### config.mk
export PLATFORM = ihp-sg13g2
export DESIGN_NAME = serial_subtractor32_flat
export DESIGN_NICKNAME = d
export VERILOG_FILES = /design/src/rtl/serial_subtractor32_if.sv /design/src/rtl/serial_subtractor32.sv /design/src/flat_wrapper.sv
export SDC_FILE = /design/constraint.sdc
export NUM_CORES = 1
export LEC_CHECK = 0
export BUFFER_PORTS_ARGS = -buffer_cell sg13g2_buf_4
export CAP_MARGIN = 20
export CELL_PAD_IN_SITES_DETAIL_PLACEMENT = 0
export CELL_PAD_IN_SITES_GLOBAL_PLACEMENT = 1
export CORE_MARGIN = 30
export CORE_UTILIZATION = 46
export CTS_CLUSTER_DIAMETER = 30
export DETAILED_ROUTE_END_ITERATION = 8
export GPL_TIMING_DRIVEN = 0
export PLACE_DENSITY_LB_ADDON = 0.08
export SLEW_MARGIN = 25
export SYNTH_ARGS = -nofsm -noshare
export SYNTH_HDL_FRONTEND = slang
export SYNTH_SLANG_ARGS = --single-unit
### constraint.sdc
create_clock -name clk -period 1.3 [get_ports clk]
set_input_delay 0.26 -clock clk [delete_from_list [all_inputs] [get_ports clk]]
set_output_delay 0.26 -clock clk [all_outputs]
set_load 0.05 [all_outputs]
### src/rtl/serial_subtractor32_if.sv
// Start/busy/done handshake and operand/result bus for serial_subtractor32.
// Flag signals ovf/zero exist only when SUB_FLAGS_EN is defined.
interface serial_subtractor32_if #(
    parameter int WIDTH = 32
);
    logic             start;
    logic [WIDTH-1:0] a;
    logic [WIDTH-1:0] b;
    logic             bin;
    logic             busy;
    logic             done;
    logic [WIDTH-1:0] diff;
    logic             bout;
`ifdef SUB_FLAGS_EN
    logic             ovf;
    logic             zero;
`endif

`ifdef SUB_FLAGS_EN
    modport master (
        output start, a, b, bin,
        input  busy, done, diff, bout, ovf, zero
    );
    modport slave (
        input  start, a, b, bin,
        output busy, done, diff, bout, ovf, zero
    );
`else
    modport master (
        output start, a, b, bin,
        input  busy, done, diff, bout
    );
    modport slave (
        input  start, a, b, bin,
        output busy, done, diff, bout
    );
`endif
endinterface

### src/rtl/serial_subtractor32.sv
// Multi-cycle subtractor: {bout,diff} = a - b - bin, CHUNK bits per clock.
// Define SUB_FLAGS_EN to add signed-overflow and zero flags.
module serial_subtractor32 #(
    parameter int WIDTH = 32,
    parameter int CHUNK = 4
) (
    input  logic                 clk,
    input  logic                 rst,
    serial_subtractor32_if.slave bus
);
    localparam int N  = WIDTH / CHUNK;
    localparam int CW = (N > 1) ? $clog2(N) : 1;

    localparam logic [1:0] IDLE = 2'd0;
    localparam logic [1:0] RUN  = 2'd1;
    localparam logic [1:0] DONE = 2'd2;

    logic [1:0]       state_q, state_d;
    logic [WIDTH-1:0] a_q, a_d;
    logic [WIDTH-1:0] b_q, b_d;
    logic [WIDTH-1:0] res_q, res_d;
    logic [WIDTH-1:0] diff_q, diff_d;
    logic [CW-1:0]    ctr_q, ctr_d;
    logic             brw_q, brw_d;
    logic             bout_q, bout_d;
    logic [CHUNK:0]   sub;
    logic             last;
`ifdef SUB_FLAGS_EN
    logic             ovf_q, ovf_d;
    logic             zero_q, zero_d;
`endif

    always_comb begin
        sub = {1'b0, a_q[CHUNK-1:0]}
            - {1'b0, b_q[CHUNK-1:0]}
            - {{CHUNK{1'b0}}, brw_q};
        last    = (ctr_q == CW'(N - 1));
        state_d = state_q;
        a_d     = a_q;
        b_d     = b_q;
        res_d   = res_q;
        diff_d  = diff_q;
        ctr_d   = ctr_q;
        brw_d   = brw_q;
        bout_d  = bout_q;
`ifdef SUB_FLAGS_EN
        ovf_d   = ovf_q;
        zero_d  = zero_q;
`endif
        unique case (state_q)
            IDLE: begin
                if (bus.start) begin
                    a_d     = bus.a;
                    b_d     = bus.b;
                    brw_d   = bus.bin;
                    res_d   = '0;
                    ctr_d   = '0;
                    state_d = RUN;
                end
            end
            RUN: begin
                a_d   = a_q >> CHUNK;
                b_d   = b_q >> CHUNK;
                brw_d = sub[CHUNK];
                res_d = {sub[CHUNK-1:0], res_q[WIDTH-1:CHUNK]};
                ctr_d = ctr_q + CW'(1);
                if (last) begin
                    state_d = DONE;
                    diff_d  = res_d;
                    bout_d  = sub[CHUNK];
`ifdef SUB_FLAGS_EN
                    // On the last chunk the low bits of a_q/b_q hold the operand MSBs.
                    ovf_d  = (a_q[CHUNK-1] != b_q[CHUNK-1])
                           && (sub[CHUNK-1] != a_q[CHUNK-1]);
                    zero_d = (res_d == '0);
`endif
                end
            end
            DONE: state_d = IDLE;
            default: state_d = IDLE;
        endcase
    end

    always_ff @(posedge clk) begin
        if (rst) begin
            state_q <= IDLE;
            a_q     <= '0;
            b_q     <= '0;
            res_q   <= '0;
            diff_q  <= '0;
            ctr_q   <= '0;
            brw_q   <= 1'b0;
            bout_q  <= 1'b0;
`ifdef SUB_FLAGS_EN
            ovf_q   <= 1'b0;
            zero_q  <= 1'b0;
`endif
        end else begin
            state_q <= state_d;
            a_q     <= a_d;
            b_q     <= b_d;
            res_q   <= res_d;
            diff_q  <= diff_d;
            ctr_q   <= ctr_d;
            brw_q   <= brw_d;
            bout_q  <= bout_d;
`ifdef SUB_FLAGS_EN
            ovf_q   <= ovf_d;
            zero_q  <= zero_d;
`endif
        end
    end

    assign bus.busy = (state_q == RUN);
    assign bus.done = (state_q == DONE);
    assign bus.diff = diff_q;
    assign bus.bout = bout_q;
`ifdef SUB_FLAGS_EN
    assign bus.ovf  = ovf_q;
    assign bus.zero = zero_q;
`endif
endmodule

### src/flat_wrapper.sv
// flat-port wrapper written by rule: the top's interface ports become plain ports
module serial_subtractor32_flat 
#(
    parameter int WIDTH = 32,
    parameter int CHUNK = 4
)
  (clk, rst, bus_start, bus_a, bus_b, bus_bin, bus_busy, bus_done, bus_diff, bus_bout);
  serial_subtractor32_if #(.WIDTH(WIDTH)) bus_i ();
  input  logic clk;
  input  logic rst;
  input wire logic [$bits(bus_i.start)-1:0] bus_start;
  input wire logic [$bits(bus_i.a)-1:0] bus_a;
  input wire logic [$bits(bus_i.b)-1:0] bus_b;
  input wire logic [$bits(bus_i.bin)-1:0] bus_bin;
  output wire logic [$bits(bus_i.busy)-1:0] bus_busy;
  output wire logic [$bits(bus_i.done)-1:0] bus_done;
  output wire logic [$bits(bus_i.diff)-1:0] bus_diff;
  output wire logic [$bits(bus_i.bout)-1:0] bus_bout;
  assign bus_i.start = bus_start;
  assign bus_i.a = bus_a;
  assign bus_i.b = bus_b;
  assign bus_i.bin = bus_bin;
  assign bus_busy = bus_i.busy;
  assign bus_done = bus_i.done;
  assign bus_diff = bus_i.diff;
  assign bus_bout = bus_i.bout;
  serial_subtractor32 #(.WIDTH(WIDTH), .CHUNK(CHUNK)) u_core (.clk(clk), .rst(rst), .bus(bus_i));
endmodule
==> results of run 1 <==
## report_power, final
part | internal, mW | switching [mW] | total (mW)
sequential | 5.70 | 0.0802 | 5.78
clock | 3.65 | 1.50 | 5.15
combinational | 0.442 | 0.432 | 0.875
## routing by layer
metal / vias to the layer above / part of all wire / global-route usage
Metal5: - / 0.0022 / 0
Metal4: 4 / 0.020 / 0.000734
Metal1: 2822 / - / -
Metal3: 93 / 0.42 / 0.109
Metal2: 2363 / 0.56 / 0.182
## worst max-delay path by stage
stage / end / depth (start not counted) / startpoint
after floorplan: u_core.bus.diff[31] / 5 / u_core.a_q[0]
after detailed placement: u_core.b_q[22] / 9 / u_core.state_q[1]
final: bus_done / 3 / u_core.state_q[1]
after global routing: bus_done / 3 / u_core.state_q[1]
after global placement: u_core.b_q[3] / 7 / bus_start
after CTS: u_core.bus.diff[26] / 8 / u_core.state_q[1]
## through the flow
| step | cell area [um^2] | instances |
|---|---|---|
| floorplan | 12200 | 773 |
| finish | 15800 | 979 |
| global placement | 13600 | 874 |
| detailed placement | 14000 | 919 |
| CTS | 15700 | 973 |
| global route | 15800 | 979 |
## cells by family (layout without fill, tap and decap cells)
logic type	after synthesis	count (layout)	synth area share
buffers and inverters	57	263	0.0386
DFF	131	131	0.572
and+or+nand+nor	307	307	0.215
muxes	56	56	0.0905
other	1	131	0.000646
xor gates and xnor gates	7	7	0.00905
AOI/OAI and AO/OA	84	84	0.0749
## critical path, stage by stage (launching register included)
cell	delay, ns
dfrbpq_2	0.19
buf_1	0.10
nor2b_1	0.18
buf_4	0.18
## final cells by class
class                   instances  area share
clock buffers                  49      0.0951
tie cells                     131      0.0601
plain buffers                  49      0.0264
clock inverters                 3     0.00103
flip-flops and latches        131       0.406
repair buffers                155       0.132
inverters                       7     0.00321
multi-input cells             454       0.277
## timing repair
item / 4_1_cts / 5_1_grt
endpoints found under the setup margin: 82 / 87
gates resized for setup: 33 / 22
setup buffers: 3 / 5
pin swaps: 1 / 2
## cells in the final DEF (no fill, tap or decap), types with 6 or more instances in the layout
master	n
nor2_1	153
tiehi	131
dfrbpq_1	129
buf_4	106
nand2_1	67
buf_1	65
nor3_1	59
mux2_1	56
buf_8	41
a21oi_1	38
a22oi_1	37
buf_2	23
buf_16	18
inv_1	9
o21ai_1	6
## flip-flops by register name, indices dropped and copies added, names as in the netlist
name	count
u_core.a_q	32
u_core.b_q	32
u_core.brw_q	1
u_core.bus.bout	1
u_core.bus.diff	32
u_core.ctr_q	3
u_core.res_q	28
u_core.state_q	2
==> flow_metrics.py, run 1 <==
metrics = {
    "cts": {
        "clock_path_buffers": 3,
        "cts.sinks": 131,
        "cts_tree": "built",
        "clock_latency_ns": 0.37,
        "clk_pin_slew_worst_paths_ns": 0.02,
        "htreeDepth": 5,
        "numCtsBuffers": 49,
        "holdBufCountCts": 0,
        "clockRootBuffer": "buf_8",
    },
    "synth": {
        "avgSynthCellArea_um2": 17.5,
        "syn-cell-area_um2": 11200,
        "synthTopCellsByArea": "dfrbpq_1 (57%), nor2_1 (10%), mux2_1 (9.1%)",
        "synth_most_common_cell": "nor2_1",
        "ys_top_cells_by_count": "nor2_1 (155), dfrbpq_1 (131), nand2_1 (67), nor3_1 (59), mux2_1 (56)",
        "yosysWarnings": 1,
        "yosysTopAreaCell": "dfrbpq_1",
        "yosys.area.top_type_share": 0.572,
        "ys_types": 28,
        "yosys_most_used_dff": "dfrbpq_1",
        "synth-seq-cells": 131,
        "synth_cells": 643,
        "ys_seq_area_frac": 0.572,
    },
    "detailed_routing": {
        "route.detailed.drc": 0,
        "vias": 5282,
        "drtIter0Drc": 187,
        "routed_via_density": 5.40,
        "drtPass1Iterations": 4,
        "dr_wl_metal4_um": 505,
        "wl_um": 24800,
        "drt-metal2-wl_um": 13800,
        "wl_per_cell_um": 25.4,
        "postRouteAntennaNets": 0,
        "metal3_length_um": 10400,
    },
    "finish": {
        "fillers": 1182,
        "syn2layout_area_growth_pct": 40.9,
        "regArea_um2": 6420,
        "antenna_cells": 0,
        "multiInputGateArea_um2": 4380,
        "drive_gt1_frac": 0.200,
        "layout.nets": 1046,
        "fin_util": 0.657,
    },
    "global_route": {
        "grt_usage": 0.0708,
        "grt_pass1_vias": 5445,
        "antenna_found_initial": 0,
        "grt_pass1_wl_um": 38000,
        "grt.overflow.total": 0,
        "grt_max_degree": 17,
    },
    "hold_path": {
        "hp-class": "input port to flip-flop",
        "hold_end": "u_core.a_q[30]",
        "worstHoldStart": "bus_a[30]",
        "holdPathStages": 3,
    },
    "sta": {
        "slew_violations": 0,
        "fin_crit_sh": 0.984,
        "report.final.hold_viol_count": 0,
        "finalSetupViolations": 0,
        "period_needed_ns": 1.28,
        "maxSlewHeadroom": 0.906,
        "worstMarginPinSlew_ns": 0.235,
        "max_freq_mhz": 781,
        "drv_fanout": 1,
        "fin_ws_ns": 0.0204,
        "worst_hold_slack_ns": 0.0757,
        "finClkSkew_ns": 0.00452,
        "fin_tns_setup_ns": 0,
    },
    "setup_path": {
        "r2r_end": "u_core.bus.diff[26]",
        "crit_fanout": 3,
        "rr_worst_depth": 9,
        "crit_type": "flip-flop to output pin",
        "cp-end-kind": "output pin",
        "rrSetupSlack_ns": 0.08,
        "cp.required_ns": 1.04,
        "cp.arrival_ns": 1.02,
        "critPathLaunchType": "flip-flop",
        "r2r-start": "u_core.state_q[1]",
    },
    "floorplan": {
        "die-area_um2": 46800,
        "pin_count": 103,
        "chipHeight_um": 216,
        "taps": 0,
        "start_util": 0.466,
        "core_um2": 24100,
        "num_rows": 41,
        "dieWidth_um": 216,
    },
    "run_status": {
        "violations": "fanout limit",
        "outcome": "finished with violations",
    },
    "power": {
        "p_total_mw": 11.8,
        "p_per_area_nw_per_um2": 746,
        "max-vdd-ir-drop_uv": 7220,
        "p_leak_nw": 636,
    },
    "job": {
        "cap_viol_max_count": 0,
    },
    "placement": {
        "hpwlAfterDp_um": 19200,
        "pre_cts_slack_ns": -0.339,
        "numPortBuffers": 101,
        "finalWeightedCongestion": 0.527,
    },
}
Power figures use the tool's default switching activity.
==> run 2: changes to the inputs <==
Settings changed: RECOVER_POWER set to 50.
==> flow_metrics.py, run 2 (synthesis results as in run 1) <==
metrics = {
    "run_status": {
        "outcome": "finished with violations",
        "violations": "fanout limit",
    },
    "setup_path": {
        "cp.required_ns": 1.04,
        "crit_fanout": 3,
        "cp.arrival_ns": 1.02,
        "critPathLaunchType": "flip-flop",
        "cp-end-kind": "output pin",
        "crit_type": "flip-flop to output pin",
        "crit_start": "u_core.state_q[1]",
        "r2r-start": "u_core.state_q[1]",
    },
    "sta": {
        "slew_violations": 0,
        "drv_fanout": 1,
        "max_freq_mhz": 781,
        "worst_hold_slack_ns": 0.0738,
        "maxSlewHeadroom": 0.906,
        "finClkSkew_ns": 0.00458,
        "period_needed_ns": 1.28,
        "worstMarginPinSlew_ns": 0.235,
        "fin_crit_sh": 0.985,
        "finalSetupViolations": 0,
        "report.final.hold_viol_count": 0,
    },
    "job": {
        "cap_viol_max_count": 0,
    },
    "cts": {
        "numCtsBuffers": 49,
        "cts.sinks": 131,
        "clockRootBuffer": "buf_8",
        "htreeDepth": 5,
        "clock_latency_ns": 0.37,
        "clock_path_buffers": 3,
        "holdBufCountCts": 0,
        "clk_pin_slew_worst_paths_ns": 0.02,
        "cts_tree": "built",
    },
    "detailed_routing": {
        "route.detailed.drc": 0,
        "wl_um": 24800,
        "postRouteAntennaNets": 0,
        "drtIter0Drc": 193,
        "wl_per_cell_um": 25.4,
        "routed_via_density": 5.39,
        "vias": 5273,
        "drtPass1Iterations": 4,
    },
    "global_route": {
        "grt_pass1_wl_um": 38000,
        "grt_pass1_vias": 5445,
        "grt_max_degree": 17,
        "grt.overflow.total": 0,
        "grt_usage": 0.0708,
        "antenna_found_initial": 0,
    },
    "finish": {
        "syn2layout_area_growth_pct": 38.7,
        "drive_gt1_frac": 0.161,
        "stdcell_count": 979,
        "final_common_cell": "nor2_1",
        "final_cell_mix": "nor2_1 (153), tiehi (131), dfrbpq_1 (129)",
        "layout.nets": 1046,
        "fillers": 1204,
        "antenna_cells": 0,
        "final_area_um2": 15600,
    },
    "power": {
        "p_per_area_nw_per_um2": 758,
        "p_leak_nw": 642,
        "max-vdd-ir-drop_uv": 8090,
    },
    "hold_path": {
        "worstHoldStart": "bus_b[31]",
        "hp-class": "input port to flip-flop",
    },
    "floorplan": {
        "num_rows": 41,
        "chipHeight_um": 216,
        "taps": 0,
        "die-area_um2": 46800,
        "core_um2": 24100,
        "pin_count": 103,
        "dieWidth_um": 216,
        "start_util": 0.466,
    },
    "placement": {
        "finalWeightedCongestion": 0.527,
        "placed_area_um2": 14000,
        "dpl.cell_count": 919,
        "hpwlAfterDp_um": 19200,
        "numPortBuffers": 101,
    },
}
## run 2: worst max-delay path, stage by stage, from the launching register on
cell	delay, ns
dfrbpq_2	0.19
buf_1	0.10
nor2b_1	0.18
buf_4	0.18
## run 2: power breakdown
part	switching [mW]	internal (mW)
combinational	0.432	0.439
clock	1.50	3.65
sequential	0.0799	5.70
## run 2: cell type report
type / instances / area [um^2] / area share
plain buffers: 49 / 414 / 0.0266
clock buffers: 49 / 1500 / 0.0966
clock inverters: 3 / 16.3 / 0.00105
inverters: 7 / 50.8 / 0.00326
multi-input cells: 454 / 4380 / 0.281
flip-flops and latches: 131 / 6420 / 0.412
tie cells: 131 / 951 / 0.0610
repair buffers: 155 / 1840 / 0.118
## run 2: final timing paths
| check | end | slack, ns | cells after the start |
|---|---|---|---|
| hold reg to reg | u_core.bus.diff[15] | 0.29 | 2 |
| hold / removal | u_core.b_q[31] | 0.07 | 3 |
| setup / recovery | bus_done | 0.02 | 3 |
| setup reg to reg | u_core.bus.diff[26] | 0.07 | 9 |
## run 2: per-layer routing
metal,wire (um),part of all wire,up-vias,global-route usage
Metal5,38,0.0015,-,0
Metal4,540,0.022,2,0.000734
Metal3,10400,0.42,94,0.109
Metal2,13800,0.56,2357,0.182
Metal1,-,-,2820,-
## run 2: what timing repair did
item                                    4_1_cts  5_1_grt
gates resized for setup                      33       22
endpoints found under the setup margin       82       87
pin swaps                                     1        2
setup buffers                                 3        5
## run 2: metrics by stage
step / utilization / power, mW / setup TNS, ns / setup slack, ns
finish: 0.646 / 11.8 / 0 / 0.0200
global route: 0.646 / 12.2 / -0.0609 / -0.0329
CTS: 0.650 / 11.8 / -0.0000774 / -0.0000774
detailed placement: 0.579 / 6.62 / -15.96 / -0.339
global placement: 0.566 / 6.56 / 0 / 0.0396
floorplan: - / 6.32 / 0 / 0.283
==> run 3: changes to the inputs <==
Settings changed: RECOVER_POWER 50 to 100, SLEW_MARGIN 25 to 30.
==> flow_metrics.py, run 3 (synthesis results as in run 1) <==
metrics = {
    "global_route": {
        "grt.overflow.total": 0,
        "grt_usage": 0.0708,
        "grt_max_degree": 17,
        "antenna_found_initial": 0,
        "grt_pass1_wl_um": 38000,
        "grt_pass1_vias": 5445,
    },
    "setup_path": {
        "critPathMaxStageDelay_ns": 0.19,
        "crit_fanout": 3,
        "cp-end-kind": "output pin",
        "crit_family": "buffers and inverters",
        "r2r_end": "u_core.bus.diff[26]",
        "slowest_stage": "dfrbpq_2",
        "rrSetupSlack_ns": 0.07,
        "r2r-start": "u_core.state_q[1]",
        "crit_type": "flip-flop to output pin",
        "critPathLaunchType": "flip-flop",
        "cp.required_ns": 1.04,
        "path_buf_inv": 2,
        "path_cells": "buf_1, nor2b_1, buf_4",
        "rr_worst_depth": 9,
        "cp.arrival_ns": 1.02,
    },
    "floorplan": {
        "num_rows": 41,
        "taps": 0,
        "die-area_um2": 46800,
        "dieWidth_um": 216,
        "start_util": 0.466,
        "pin_count": 103,
        "chipHeight_um": 216,
        "core_um2": 24100,
    },
    "detailed_routing": {
        "route.detailed.drc": 0,
        "wl_per_cell_um": 25.3,
        "wl_um": 24800,
        "vias": 5269,
        "postRouteAntennaNets": 0,
        "drtIter0Drc": 202,
        "drtPass1Iterations": 4,
        "routed_via_density": 5.38,
    },
    "placement": {
        "finalWeightedCongestion": 0.527,
        "numPortBuffers": 101,
        "hpwlAfterDp_um": 19200,
        "dpl.cell_count": 919,
        "pre_cts_slack_ns": -0.339,
    },
    "sta": {
        "fin_tns_setup_ns": 0,
        "slew_violations": 0,
        "max_freq_mhz": 781,
        "drv_fanout": 1,
        "fin_crit_sh": 0.985,
        "maxSlewHeadroom": 0.906,
        "worstMarginPinSlew_ns": 0.236,
        "fin_ws_ns": 0.0189,
        "finalSetupViolations": 0,
        "report.final.hold_viol_count": 0,
        "period_needed_ns": 1.28,
        "finClkSkew_ns": 0.00486,
    },
    "cts": {
        "cts.sinks": 131,
        "numCtsBuffers": 49,
        "clockRootBuffer": "buf_8",
        "clk_pin_slew_worst_paths_ns": 0.02,
        "clock_latency_ns": 0.37,
        "htreeDepth": 5,
        "clock_path_buffers": 3,
        "cts_tree": "built",
        "holdBufCountCts": 0,
    },
    "power": {
        "p_per_area_nw_per_um2": 758,
        "max-vdd-ir-drop_uv": 8100,
        "p_leak_nw": 642,
    },
    "finish": {
        "stdcell_count": 979,
        "final_cell_mix": "nor2_1 (153), tiehi (131), dfrbpq_1 (129)",
        "final_common_cell": "nor2_1",
        "layout.nets": 1046,
        "drive_gt1_frac": 0.160,
        "antenna_cells": 0,
        "syn2layout_area_growth_pct": 38.6,
    },
    "hold_path": {
        "hold_end": "u_core.a_q[30]",
        "holdPathStages": 3,
        "hp-class": "input port to flip-flop",
        "worstHoldStart": "bus_a[30]",
    },
    "job": {
        "cap_viol_max_count": 0,
    },
    "run_status": {
        "outcome": "finished with violations",
        "violations": "fanout limit",
    },
}
[run 3: changes by cell type in the layout (fill, tap and decap cells not counted)]
cell	change
buf_2	+1
buf_1	+1
buf_4	-2
[run 3: through the flow]
stage | total power [mW] | utilization | area (um^2) | hold WS (ns)
3_3_place_gp | 6.56 | 0.566 | 13600 | 0.289
2_1_floorplan | 6.32 | - | 12200 | 0.274
6_report | 11.8 | 0.646 | 15600 | 0.0746
5_1_grt | 12.2 | 0.646 | 15600 | 0.0508
3_5_place_dp | 6.62 | 0.579 | 14000 | 0.294
4_1_cts | 11.8 | 0.650 | 15700 | 0.0564
[run 3: worst reg2reg max path, stage by stage, from the launching register on]
cell and delay [ns]:
dfrbpq_2 0.19, nand2b_2 0.12, buf_8 0.10, buf_4 0.09, buf_8 0.09, nor2_2 0.14
buf_2 0.14, buf_2 0.09, nand2_1 0.06, a21oi_1 0.09
[run 3: final cells by class]
cell class / count / area (um^2)
inverter: 7 / 50.8
sequential: 131 / 6420
clock buffer: 49 / 1500
multi-input combinational: 454 / 4380
fill: 1207 / 8540
clock inverter: 3 / 16.3
timing repair buffer: 155 / 1830
tie: 131 / 951
buffer: 49 / 412
[run 3: repair_timing]
| action | CTS | global route |
|---|---|---|
| endpoints found under the hold margin | 0 | 0 |
| endpoints found under the setup margin | 82 | 87 |
| setup buffers | 3 | 5 |
| pin swaps | 1 | 2 |
| resized for setup | 33 | 22 |
[run 3: worst max-delay path by stage]
stage	end	from	depth (start not counted)
6_report	bus_done	u_core.state_q[1]	3
5_1_grt	bus_done	u_core.state_q[1]	3
4_1_cts	u_core.bus.diff[26]	u_core.state_q[1]	8
3_5_place_dp	u_core.b_q[22]	u_core.state_q[1]	9
3_3_place_gp	u_core.b_q[3]	bus_start	7
2_1_floorplan	u_core.bus.diff[31]	u_core.a_q[0]	5
[run 3: report_power, final]
group          total, mW  internal (mW)  switching [mW]
registers           5.78           5.70          0.0802
clock network       5.15           3.65            1.50
logic              0.870          0.437           0.433
[run 3: per-layer routing]
metal   track usage  wire length [um]  up-vias
Metal1            -                 -     2818
Metal3        0.109             10500       78
Metal4     0.000734               455        0
Metal5            0                 0        -
Metal2        0.182             13900     2373
